`src/rtl/pipe_ctrl_pkg.sv`:
```
// Shared definitions for the pipeline hazard controller: forwarding select codes,
// controller FSM states and the hard-wired zero register number.
package pipe_ctrl_pkg;

    localparam logic [1:0] FWD_REG   = 2'b00;
    localparam logic [1:0] FWD_EXMEM = 2'b01;
    localparam logic [1:0] FWD_MEMWB = 2'b10;

    localparam logic [4:0] REG_ZERO = 5'd0;

    typedef enum logic [1:0] {
        ST_RUN      = 2'b00,
        ST_MEM_WAIT = 2'b01,
        ST_ERR      = 2'b10
    } state_t;

    // A producer only counts if it really writes a register other than $0.
    function automatic logic writes_reg(input logic wb, input logic [4:0] rw, input logic [4:0] src);
        return wb && (rw != REG_ZERO) && (rw == src);
    endfunction

endpackage

```
`src/rtl/pipeline_hazard_ctrl_fwd_unit.sv`:
```
// Combinational forwarding compare for one ALU operand; the EX/MEM producer is
// younger than MEM/WB, so it wins when both match.
module fwd_unit
    import pipe_ctrl_pkg::*;
(
    input  logic [4:0] ex_src,
    input  logic [4:0] mem_Rw,
    input  logic       mem_WB,
    input  logic [4:0] wb_Rw,
    input  logic       wb_WB,
    output logic [1:0] sel
);

    always_comb begin
        sel = FWD_REG;
        if (writes_reg(mem_WB, mem_Rw, ex_src)) begin
            sel = FWD_EXMEM;
        end else if (writes_reg(wb_WB, wb_Rw, ex_src)) begin
            sel = FWD_MEMWB;
        end
    end

endmodule

```
`src/rtl/pipeline_hazard_ctrl.sv`:
```
// Hazard/sequencing controller for the 5-stage pipe: stage enables, flushes,
// forwarding and memory-wait stalls. Optional statistics: HAZARD_STATS_EN.
module pipeline_hazard_ctrl
    import pipe_ctrl_pkg::*;
#(
    parameter int MEM_TIMEOUT = 16,
    parameter int CNT_W       = 5
) (
    input  logic       i_clk,
    input  logic       i_rst_n,
    input  logic [4:0] i_id_rs,
    input  logic [4:0] i_id_rt,
    input  logic [4:0] i_ex_rs,
    input  logic [4:0] i_ex_rt,
    input  logic [4:0] i_ex_Rw,
    input  logic       i_ex_MemRead,
    input  logic [4:0] i_mem_Rw,
    input  logic       i_mem_WB,
    input  logic [4:0] i_wb_Rw,
    input  logic       i_wb_WB,
    input  logic       i_mem_req,
    input  logic       i_mem_ack,
    input  logic       i_branch_taken,
    output logic       o_pc_en,
    output logic       o_ifid_en,
    output logic       o_ifid_flush,
    output logic       o_idex_flush,
    output logic       o_exmem_en,
    output logic       o_memwb_WB,
    output logic [1:0] o_fwd_a,
    output logic [1:0] o_fwd_b,
    output logic       o_mem_err
`ifdef HAZARD_STATS_EN
    ,
    output logic [31:0] o_stall_cycles,
    output logic [15:0] o_flush_count
`endif
);

    state_t           state;
    logic [CNT_W-1:0] wait_cnt;
    logic [CNT_W-1:0] cnt_next;
    logic             load_use;
    logic             run_cycle;
    logic [1:0]       sel_a;
    logic [1:0]       sel_b;

    assign cnt_next = wait_cnt + 1'b1;
    assign load_use = i_ex_MemRead && (i_ex_Rw != REG_ZERO) &&
                      ((i_ex_Rw == i_id_rs) || (i_ex_Rw == i_id_rt));

    fwd_unit u_fwd_a (
        .ex_src (i_ex_rs),
        .mem_Rw (i_mem_Rw),
        .mem_WB (i_mem_WB),
        .wb_Rw  (i_wb_Rw),
        .wb_WB  (i_wb_WB),
        .sel    (sel_a)
    );

    fwd_unit u_fwd_b (
        .ex_src (i_ex_rt),
        .mem_Rw (i_mem_Rw),
        .mem_WB (i_mem_WB),
        .wb_Rw  (i_wb_Rw),
        .wb_WB  (i_wb_WB),
        .sel    (sel_b)
    );

    // wait_cnt holds the number of stalled cycles already spent on the access.
    always_ff @(posedge i_clk or negedge i_rst_n) begin
        if (!i_rst_n) begin
            state     <= ST_RUN;
            wait_cnt  <= '0;
            o_mem_err <= 1'b0;
        end else begin
            case (state)
                ST_RUN: begin
                    if (i_mem_req && !i_mem_ack) begin
                        state    <= ST_MEM_WAIT;
                        wait_cnt <= CNT_W'(1);
                    end
                end
                ST_MEM_WAIT: begin
                    if (i_mem_ack) begin
                        state    <= ST_RUN;
                        wait_cnt <= '0;
                    end else if (cnt_next == CNT_W'(MEM_TIMEOUT)) begin
                        state     <= ST_ERR;
                        wait_cnt  <= cnt_next;
                        o_mem_err <= 1'b1;
                    end else begin
                        wait_cnt <= cnt_next;
                    end
                end
                default: begin
                    state <= ST_ERR;
                end
            endcase
        end
    end

    // A cycle in which the pipe may advance normally; otherwise memory/error freeze.
    always_comb begin
        run_cycle = 1'b0;
        case (state)
            ST_RUN:      run_cycle = !(i_mem_req && !i_mem_ack);
            ST_MEM_WAIT: run_cycle = i_mem_ack;
            default:     run_cycle = 1'b0;
        endcase
    end

    always_comb begin
        o_pc_en      = 1'b0;
        o_ifid_en    = 1'b0;
        o_ifid_flush = 1'b0;
        o_idex_flush = 1'b0;
        o_exmem_en   = 1'b0;
        o_memwb_WB   = 1'b0;
        o_fwd_a      = FWD_REG;
        o_fwd_b      = FWD_REG;
        if (i_rst_n) begin
            o_fwd_a = sel_a;
            o_fwd_b = sel_b;
            if (run_cycle) begin
                o_pc_en    = 1'b1;
                o_ifid_en  = 1'b1;
                o_exmem_en = 1'b1;
                o_memwb_WB = i_mem_WB;
                if (i_branch_taken) begin
                    o_ifid_flush = 1'b1;
                    o_idex_flush = 1'b1;
                end else if (load_use) begin
                    o_pc_en      = 1'b0;
                    o_ifid_en    = 1'b0;
                    o_idex_flush = 1'b1;
                end
            end
        end
    end

`ifdef HAZARD_STATS_EN
    always_ff @(posedge i_clk or negedge i_rst_n) begin
        if (!i_rst_n) begin
            o_stall_cycles <= '0;
            o_flush_count  <= '0;
        end else begin
            if (!o_pc_en && (o_stall_cycles != '1)) begin
                o_stall_cycles <= o_stall_cycles + 32'd1;
            end
            if (o_ifid_flush && (o_flush_count != '1)) begin
                o_flush_count <= o_flush_count + 16'd1;
            end
        end
    end
`endif

endmodule

```
`config.mk`:
```
export PLATFORM = ihp-sg13g2
export DESIGN_NAME = pipeline_hazard_ctrl
export DESIGN_NICKNAME = d
export VERILOG_FILES = /design/src/rtl/pipe_ctrl_pkg.sv /design/src/rtl/pipeline_hazard_ctrl_fwd_unit.sv /design/src/rtl/pipeline_hazard_ctrl.sv
export SDC_FILE = /design/constraint.sdc
export NUM_CORES = 1
export LEC_CHECK = 0
export BUFFER_PORTS_ARGS = -buffer_cell sg13g2_buf_4
export CORE_AREA = 24 24 87 90
export DETAILED_ROUTE_END_ITERATION = 10
export DIE_AREA = 0 0 111 114
export PLACE_DENSITY = 0.71
export SLEW_MARGIN = 25
export SYNTH_ARGS = -nofsm -noshare
export SYNTH_HDL_FRONTEND = slang
export SYNTH_HIERARCHICAL = 1
export SYNTH_SLANG_ARGS = --single-unit
```
`constraint.sdc`:
```
create_clock -name i_clk -period 2.1 [get_ports i_clk]
set_input_delay 0 -clock i_clk [delete_from_list [all_inputs] [get_ports i_clk]]
set_output_delay 0 -clock i_clk [all_outputs]
set_load 0.05 [all_outputs]
```
### Yosys cells after proc, flatten, opt, wreduce, memory -nomap -nowiden

Cells that the tools add are included.

| word-level totals | value |
|---|---|
| register bits | 8 |
| latch bits | 0 |
| bits in writable memories | 0 |
| memory bits (read-only) | 0 |
| bits of input ports | 43 |
| output and inout port bits | 11 |
| logic and storage cells | 64 |
| memories | 0 |

| cells by class | value |
|---|---|
| add/subtract/negate cells | 1 |
| multiply operators | 0 |
| divide/modulo/power cells | 0 |
| magnitude comparators | 0 |
| eq/ne operators | 10 |
| shifts and indexed selects | 0 |
| mux-type cells | 29 |
| bitwise logic cells | 1 |
| reduce and logical (&&, ||, !) cells | 20 |

Operator list:

| kind | count |
|---|---|
| 5-bit equality test | 6 |
| 2-bit two-way mux | 9 |
| 1-bit two-way mux | 15 |
| 5-bit nonzero test | 3 |
| 5-bit two-way mux | 2 |
| 5-bit case mux with 2 select lines | 1 |
| 1-bit logical AND | 9 |
| 5-bit by 1-bit adder with 5-bit output, second input constant | 1 |
| 5-bit equality test, second input constant | 1 |
| 2-bit case mux with 2 select lines | 1 |
| 2-bit AND reduction | 2 |
| 3-bit inequality test, second input constant | 1 |
| 3-bit AND reduction | 1 |
| 2-bit by 1-bit equality test with 1-bit output, second input constant | 1 |
| 1-bit zero test | 2 |
| 2-bit zero test | 1 |
| 2-bit inequality test, second input constant | 1 |
| 1-bit case mux with 2 select lines | 1 |
| 2-bit nonzero test | 1 |
| 1-bit logical OR | 1 |
| 1-bit inverter | 1 |

### Longest topological paths before layout

Gate-level depths: netlist of the first run.

| depth | value |
|---|---|
| depth after elaboration | 7 |
| depth in mapped cells | 6 |
| depth with buffers taken out | 5 |

### Cells and area by module

The synthesis of the first run kept the hierarchy.

Modules (own cells, without submodules):

| module | times used | cells an instance | area each (µm²) | sequential area each (µm²) |
|---|---|---|---|---|
| pipeline_hazard_ctrl | 1 | 73 | 1055.9 | 391.9 |
| fwd_unit | 2 | 20 | 257.6 | 0.0 |

### Worst setup path before layout of the first run

No wires, ideal clock.

| path | value |
|---|---|
| path kind | register -> output |
| from | reg state[0] |
| to | out o_pc_en |
| arrival | 1.323 ns |
| required time | 2.100 ns |
| slack | 0.777 ns |
| cell stages (with the launch flop) | 5 |
| path buffers | 1 |
| path through | dfrbpq_1 > o21ai_1 > and2_1 > nor2b_1 > buf_1 |

| on the way | value |
|---|---|
| cells in the longest elaborated chain, start to end | 4 |
| elaborated cells on any way between the ends | 5 |
| classes of those cells | eq/ne (1); mux (3); reduce/logical (1) |

RTL lines:

| item | line | text |
|---|---|---|
| from (decl) | pipeline_hazard_ctrl.sv:40 | `state_t state;` |
| from (signal assigned) | pipeline_hazard_ctrl.sv:73 | `state <= ST_RUN;` |
| from (signal assigned) | pipeline_hazard_ctrl.sv:80 | `state <= ST_MEM_WAIT;` |
| from (signal assigned) | pipeline_hazard_ctrl.sv:86 | `state <= ST_RUN;` |
| 2-bit by 1-bit equality test with 1-bit output / 2-bit zero test (equally long branches) | pipeline_hazard_ctrl.sv:106 | `case (state)` |
| 1-bit case mux with 2 select lines (*) | pipeline_hazard_ctrl.sv:106 |  |
| 1-bit two-way mux (*) (2 in a row) | - |  |
| to (decl) | pipeline_hazard_ctrl.sv:24 | `output logic o_pc_en,` |

Mark *: on every way between the ends. The rest lies on a longest branch, timed or not.

### Worst setup path after layout of the first run

| path | value |
|---|---|
| from | reg state[1] |
| to | out o_ifid_en |

| on the way | value |
|---|---|
| cells in the longest elaborated chain, start to end | 4 |
| elaborated cells on any way between the ends | 5 |
| classes of those cells | eq/ne (1); mux (3); reduce/logical (1) |

RTL lines:

| item | line | text |
|---|---|---|
| 2-bit by 1-bit equality test with 1-bit output / 2-bit zero test (equally long branches) | pipeline_hazard_ctrl.sv:106 |  |
| 1-bit case mux with 2 select lines (*) | pipeline_hazard_ctrl.sv:106 |  |
| 1-bit two-way mux (*) | pipeline_hazard_ctrl.sv:125 | `if (run_cycle) begin` |
| 1-bit two-way mux (*) | pipeline_hazard_ctrl.sv:122 | `if (i_rst_n) begin` |
| to (decl) | pipeline_hazard_ctrl.sv:25 | `output logic o_ifid_en,` |

Marked as above.

==> flow_summary.toml, run 1 <==
[timing]
relSlewSlack_pct = 92.2
report.final.slew_viol_count = 0
setup_slack_ps = 1090
final-hold-violation-count = 0
fin_crit_ps = 1010
clock_skew_ps = 5.41
max_freq_ghz = 0.988
rsz0062_at_grt = "no"
final.setup.tns_ps = 0
finalSetupViolCount = 0
fin_crit_sh_pct = 48.2
drv_fanout = 0
worst_slew_pin_slew_ps = 196
whs_ps = 37.3

[layout]
syn_to_final_growth_pct = 51.2
postLayoutCellArea_um2 = 2380
stdcell_count = 170
drive_gt1_share_pct = 39.4
layout.nets = 215
antennaDiodeCount = 0

[logic_synthesis]
avgSynthCellArea_um2 = 13.9
syn-num-nets = 156
synth_area_leaders = "dfrbpq_1 25%, xor2_1 20%, nor3_2 7.3%"
syn_area_um2 = 1570
ys_ff_latch = 8
yosys.area.top_type = "dfrbpq_1"
synthCells = 113
seq_area_frac_synth_pct = 24.9
synth_top_area_share_pct = 24.9
synth.distinct_cells = 26
yosys_warnings = 5

[grt]
grt_pass1_wl_mm = 7.26
grt_overflow = 0
grt_max_degree = 8
antenna_found_initial = 0
grt.total_usage_pct = 5.37
grt_pass1_vias = 1088

[worst_setup_path]
critPathRequiredTime_ps = 2100
crit_type = "reg -> out"
worstPathMaxFanout = 7
crit_arrival_ps = 1010
cp-start-kind = "flop"
cp-end-kind = "output pin"

[run_status]
outcome = "complete, no violations"

[placed_design]
dp_hpwl_mm = 4.22
place_ws_ps = 1240
dp.cells = 167
gp_congestion = 0.583
dpl_cell_area_um2 = 2350
buffer_ports.inserted = 53

[power_and_ir_drop]
vdd_ir_drop_max_uv = 760
seq_power_share_pct = 51.9
p_leak_nw = 107
cellPowerDensity_nw_per_um2 = 186
combinationalPowerShare_pct = 34.0
intPower_mw = 0.329
p_sw_share_pct = 25.7
power_frac_clock_pct = 14.1
power.switching_mw = 0.114

[route]
wl_per_cell_um = 27.5
drc = 0
num_vias = 973
wl_metal2_mm = 2.51
drt_iter0_drc = 53
wirelength_mm = 4.68
wl_metal3_mm = 2.04
firstDrtPassIters = 4
routed-wl-metal4_um = 130
viasPerCell = 5.72
ant_nets = 0

[clock_tree]
cts-root-buf = "buf_2"
postCtsSetupBuffers = 0
cts_tree = "done"
ctsResizeCount = 0
cts_buffer_depth = 2
cts_buffers = 3
cts_num_sinks = 8
insertion_delay_ps = 160
clk_pin_slew_worst_paths_ps = 50
hold_buffers = 0
h-tree-depth = 1

[die]
die_x_um = 111
die_h_um = 114
core_area_um2 = 3800
die_area_um2 = 12700
initial_core_util_pct = 41.3
io_pins = 54
rows = 16
n_tap_cell = 0

[hold_path]
hp-class = "in -> async"

[job]
cap_viol_max_count = 0
## worst max-delay path, cell delays in order, from the launching register on
cell,delay (ps)
dfrbpq_1,190
buf_1,130
nor2b_1,70
and2_1,140
nor2b_1,160
buf_4,160
## per-layer routing
layer / global-route usage [%] / part of all wire, %
Metal5: 0 / 0
Metal4: 0 / 2.8
Metal3: 8.58 / 44
Metal2: 13.6 / 54
## cells by family after synthesis
kind of cell	after synthesis	share of synthesized area (%)
compound gates	16	9.81
mux	1	1.15
simple gates	58	38.6
xor+xnor	26	24.0
buf+inv	4	1.50
flops	8	24.9
## final timing paths
kind                               end        start  slack, ps  cells past startpoint
setup / recovery             o_ifid_en     state[1]       1090                      5
hold / removal                state[0]      i_rst_n         40                      1
setup reg to reg           wait_cnt[4]  wait_cnt[0]       1220                      4
hold reg to reg            wait_cnt[4]  wait_cnt[4]        310                      1
max in group asynchronous  wait_cnt[4]      i_rst_n       1800                      2
min in group i_clk            state[0]    i_mem_ack        110                      4
## synth_stat cells
cell type,count
nand4_1,1
a21oi_1,6
o21ai_1,7
or2_1,5
xnor2_1,4
nand2b_1,2
nor2b_2,1
and2_1,8
mux2_1,1
nor3_2,7
a21o_1,2
a22oi_1,1
or4_1,1
nor3_1,8
xor2_1,22
nor4_1,2
nor2b_1,2
nor4_2,2
inv_1,3
and4_1,2
buf_1,1
nor2_1,8
nand2_2,1
nand2_1,5
dfrbpq_1,8
nand3_1,3
## stage by stage
step / util, % / power [mW]
floorplan: - / 0.302
global placement: 61.7 / 0.379
detailed placement: 61.7 / 0.383
CTS: 62.5 / 0.444
global route: 62.5 / 0.466
finish: 62.5 / 0.443
## cell usage in the layout, fill, tap and decap left out, drive strengths merged
cell    count
nor2        8
buf        58
nor3       15
inv         3
or2         5
and2        8
nor2b       3
and4        2
nand2       6
nor4        4
nand4       1
xnor2       4
nand3       3
nand2b      2
xor2       22
or4         1
a22oi       1
a21oi       6
mux2        1
o21ai       7
dfrbpq      8
a21o        2
## cell type report
cell class / instances / area (um2)
Fill cell: 207 / 1430
Inverter: 3 / 16.3
Sequential cell: 8 / 392
Clock buffer: 3 / 27.2
Multi-Input combinational cell: 101 / 1160
Timing Repair Buffer: 55 / 784
## power by group through the flow
| stage | sequential, mW | combinational (mW) | clock [mW] |
|---|---|---|---|
| final | 0.230 | 0.150 | 0.0623 |
| after global routing | 0.231 | 0.164 | 0.0710 |
| after CTS | 0.230 | 0.151 | 0.0636 |
| after detailed placement | 0.233 | 0.150 | 0 |
| after global placement | 0.231 | 0.147 | 0 |
| after floorplan | 0.230 | 0.0719 | 0 |
## sequential cells by signal (all words and copies together), names as in the netlist
name / flops
wait_cnt: 5
state: 2
o_mem_err: 1
Note: power is estimated with default switching activity, not from simulation.
==> run 2: changes to the inputs <==
PLACE_DENSITY = 0.74   (was 0.71)
clock period = 0.9 ns   (was 2.1 ns; I/O delays follow)
==> run 2 against run 1 <==
Sequential share of layout area is 0.40 points lower. Utilization is 2.1 points higher. Power is 140% higher. Worst hold slack better by 9.9 ps. Flip-flop and latch count stayed put. Combinational power grew to 2.5 times the previous value. Highest routed layer unchanged.
==> flow_summary.toml, run 2 (synthesized netlist as in run 1, its figures left out) <==
[run_status]
outcome = "complete, no violations"

[worst_setup_path]
worstPathMaxFanout = 5
crit_type = "reg -> out"
reg2reg_slack_ps = 70
critPathRequiredTime_ps = 900
cp-end-kind = "output pin"
crit_arrival_ps = 880
cp-start-kind = "flop"

[die]
die_h_um = 114
n_tap_cell = 0
core_area_um2 = 3800
initial_core_util_pct = 41.3
die_area_um2 = 12700
die_x_um = 111
rows = 16
io_pins = 54

[power_and_ir_drop]
p_leak_nw = 107
intPower_mw = 0.796
vdd_ir_drop_max_uv = 2180
power.switching_mw = 0.267
seq_power_share_pct = 50.0
cellPowerDensity_nw_per_um2 = 433
combinationalPowerShare_pct = 35.5
p_sw_share_pct = 25.1
power_frac_clock_pct = 14.5
p_total_mw = 1.06

[grt]
grt_overflow = 0
grt_max_degree = 9
grt_pass1_wl_mm = 7.09
grt.total_usage_pct = 5.23
antenna_found_initial = 0
grt_pass1_vias = 1044

[timing]
rsz0062_at_grt = "yes"
worst_slew_pin_slew_ps = 189
fin_crit_ps = 884
clock_skew_ps = 2.66
final-hold-violation-count = 0
fin_crit_sh_pct = 98.2
drv_fanout = 0
max_freq_ghz = 1.13
relSlewSlack_pct = 92.4
finalSetupViolCount = 0
report.final.slew_viol_count = 0
setup_slack_ps = 16.2
final.setup.tns_ps = 0

[route]
wl_metal3_mm = 2.01
wl_metal2_mm = 2.75
viasPerCell = 5.75
wl_per_cell_um = 28.0
firstDrtPassIters = 4
ant_nets = 0
routed-wl-metal4_um = 134
wirelength_mm = 4.89
drc = 0
num_vias = 1007
drt_iter0_drc = 101

[layout]
drive_gt1_share_pct = 40.6
layout.nets = 219
reg_top3 = "wait_cnt x5, state x2, o_mem_err x1"
mostFrequentLayoutCells = "49 x buf_4, 22 x xor2_1, 8 x nor2_1, 8 x nor3_1"
top_register = "wait_cnt"
syn_to_final_growth_pct = 56.4
antennaDiodeCount = 0
largest_reg_flops = 5
postLayoutCellArea_um2 = 2460
layout_commonest_cell = "buf_4"

[clock_tree]
cts_buffer_depth = 2
clk_pin_slew_worst_paths_ps = 50
hold_buffers = 0
cts_tree = "done"
cts-root-buf = "buf_2"
insertion_delay_ps = 150
cts_num_sinks = 8
cts_buffers = 3
h-tree-depth = 1

[placed_design]
place_ws_ps = 73.8
gp_congestion = 0.555
buffer_ports.inserted = 53
dpl_cell_area_um2 = 2360
dp_hpwl_mm = 4.22

[hold_path]
hp-class = "in -> async"

[job]
cap_viol_max_count = 0
-- run 2: layout make-up --
type                       instances  area, um2
inverter                           3       16.3
multi-input combinational        101       1160
timing repair buffer              59        849
sequential                         8        396
clock buffer                       4       34.5
fill                             188       1350
-- run 2: final timing paths --
kind,startpoint,endpoint,depth (start not counted)
min in group i_clk,i_mem_ack,wait_cnt[1],4
min,i_rst_n,wait_cnt[1],1
max reg2reg,wait_cnt[0],state[1],4
max in group asynchronous,i_rst_n,wait_cnt[2],2
min reg2reg,wait_cnt[3],wait_cnt[3],1
max,state[0],o_pc_en,4
-- run 2: metal layers --
| metal | GRT usage [%] | part of all wire [%] | vias up |
|---|---|---|---|
| Metal1 | - | - | 521 |
| Metal2 | 13.8 | 56 | 455 |
| Metal5 | 0 | 0 | - |
| Metal3 | 7.93 | 41 | 31 |
| Metal4 | 0 | 2.7 | 0 |
-- run 2: stage by stage --
step | utilization (%) | hold WS [ps] | instances
global placement | 62.1 | 203 | 168
CTS | 63.3 | 44.4 | 173
finish | 64.6 | 47.1 | 175
global route | 64.6 | 38.2 | 175
detailed placement | 62.1 | 204 | 168
floorplan | - | 97.0 | 113
-- run 2: what timing repair did --
item                                    in CTS  in global routing
resized for setup                            1                  4
pin swaps                                    2                  3
endpoints found under the setup margin       5                  6
setup buffers                                1                  2
hold endpoints to repair                     0                  0
-- run 2: critical path, stage by stage, from the launching register on --
cell	delay, ps
dfrbpq_2	200
o21ai_1	110
and2_2	160
nor2b_2	150
buf_8	120
-- run 2: power by group through the flow --
stage	Clock, mW	Sequential, mW	Combinational, mW
floorplan	0	0.537	0.175
global placement	0	0.537	0.349
detailed placement	0	0.539	0.357
CTS	0.159	0.531	0.360
global route	0.177	0.535	0.407
finish	0.154	0.532	0.378
==> run 3: changes to the inputs <==
REMOVE_ABC_BUFFERS = 1   (was not set)
==> run 3 against run 2 <==
Clock power fell by 7%. Wire length shrank 3.7%. Via count fell by 4.3%. Sequential share of layout area rose by 0.072 points. Sequential power about the same. Maximum frequency increased by 1.1%. Combinational power decreased by 3%. Highest routed layer unchanged.
==> flow_summary.toml, run 3 (synthesized netlist as in run 1, its figures left out) <==
[placed_design]
dp_hpwl_mm = 4.18
buffer_ports.inserted = 53
gp_congestion = 0.576

[clock_tree]
cts_buffer_depth = 2
clk_pin_slew_worst_paths_ps = 50
cts_num_sinks = 8
h-tree-depth = 1
insertion_delay_ps = 150
cts_buffers = 3
hold_buffers = 0
cts_tree = "done"
cts-root-buf = "buf_2"

[die]
io_pins = 54
n_tap_cell = 0
rows = 16
die_h_um = 114
die_x_um = 111
die_area_um2 = 12700
core_area_um2 = 3800
initial_core_util_pct = 41.3

[layout]
largest_reg_flops = 5
reg_top3 = "wait_cnt x5, state x2, o_mem_err x1"
layout_commonest_cell = "buf_4"
multiInputGateArea_um2 = 1160
syn_to_final_growth_pct = 55.7
drive_gt1_share_pct = 40.3
top_register = "wait_cnt"
layout.nets = 221
register_area_um2 = 396
antennaDiodeCount = 0
final.fill_count = 206
mostFrequentLayoutCells = "51 x buf_4, 22 x xor2_1, 8 x nor2_1, 8 x nor3_1, 8 x buf_1"

[worst_setup_path]
critPathTopFamily = "simple AND/OR/NAND/NOR gates"
rr_startpoint = "state[0]"
critPathRequiredTime_ps = 900
worstPathMaxFanout = 5
crit_arrival_ps = 870
crit_type = "reg -> out"
reg2reg_depth = 5
cp-start-kind = "flop"
crit_buf_inv = 1
path_depth = 4
cp_slowest_cell = "dfrbpq_2"
worstPathCellList = "o21ai_1, and2_2, nor2b_2, buf_8"
max_stage_delay_ps = 190
reg2reg_slack_ps = 60
cp-end-kind = "output pin"
r2r-end = "wait_cnt[4]"

[route]
firstDrtPassIters = 4
drc = 0
wirelength_mm = 4.71
wl_per_cell_um = 26.8
ant_nets = 0
num_vias = 964
drt_iter0_drc = 69
viasPerCell = 5.48

[hold_path]
hp-class = "in -> async"

[grt]
antenna_found_initial = 0
grt_overflow = 0
grt_pass1_wl_mm = 6.86
grt_max_degree = 9
grt.total_usage_pct = 5.15
grt_pass1_vias = 974

[timing]
drv_fanout = 0
fin_crit_ps = 874
report.final.slew_viol_count = 0
rsz0062_at_grt = "yes"
whs_ps = 46.2
worst_slew_pin_slew_ps = 183
final-hold-violation-count = 0
relSlewSlack_pct = 92.7
finalSetupViolCount = 0
clock_skew_ps = 2.51
max_freq_ghz = 1.14
fin_crit_sh_pct = 97.2

[power_and_ir_drop]
cellPowerDensity_nw_per_um2 = 427
p_total_mw = 1.04
vdd_ir_drop_max_uv = 1890
p_leak_nw = 104

[job]
cap_viol_max_count = 0

[run_status]
outcome = "complete, no violations"
-- run 3: changes by cell type in the layout (fill, tap and decap cells not counted), sizes merged --
cell / change
buf: +1
-- run 3: layout make-up --
| class | count | area share (%) |
|---|---|---|
| repair buffers | 61 | 34.6 |
| flip-flops and latches | 8 | 16.2 |
| inverters | 3 | 0.668 |
| multi-input cells | 101 | 47.5 |
| clock buffers | 3 | 1.11 |
-- run 3: worst max-delay path by stage --
stage / from / end / slack (ps)
final: state[0] / o_pc_en / 30
after global routing: state[0] / o_pc_en / -40
after CTS: state[0] / o_pc_en / 10
after detailed placement: state[0] / o_pc_en / 70
after global placement: state[0] / o_ifid_en / 100
after floorplan: state[0] / o_ifid_en / -400
-- run 3: layer usage --
layer	track usage, %	wire length [um]
Metal2	13.4	2620
Metal3	7.96	2030
Metal5	0	0
Metal4	0	65
-- run 3: worst register-to-register path, delay by kind of cell (launching register included) --
kind                   cells  stage delay, ps
AO/OA/AOI/OAI              3             280
flip-flops                 1             190
buffers and inverters      1             100
AND/OR/NAND/NOR            1             160
-- run 3: stage by stage --
step / cell area (um2) / utilization [%] / setup slack (ps) / instances / TNS (ps)
after global routing: 2450 / 64.3 / -38.4 / 176 / -76.7
after detailed placement: 2360 / 61.9 / 74.3 / 168 / 0
after floorplan: 1560 / - / -404 / 112 / -809
after global placement: 2360 / 61.9 / 102 / 168 / 0
after CTS: 2430 / 63.9 / 12.8 / 174 / 0
final: 2450 / 64.3 / 25.5 / 176 / 0
-- run 3: where the power goes --
part	switching, mW	internal (mW)
logic	0.167	0.199
clock network	0.0772	0.0659
registers	0.0209	0.514
total	0.265	0.779
-- run 3: repair_timing --
| item | CTS | global route |
|---|---|---|
| pin swaps | 2 | 3 |
| gates resized for setup | 6 | 0 |
| hold endpoints to repair | 0 | 0 |
| setup endpoints to repair | 5 | 4 |
| setup buffers | 3 | 2 |
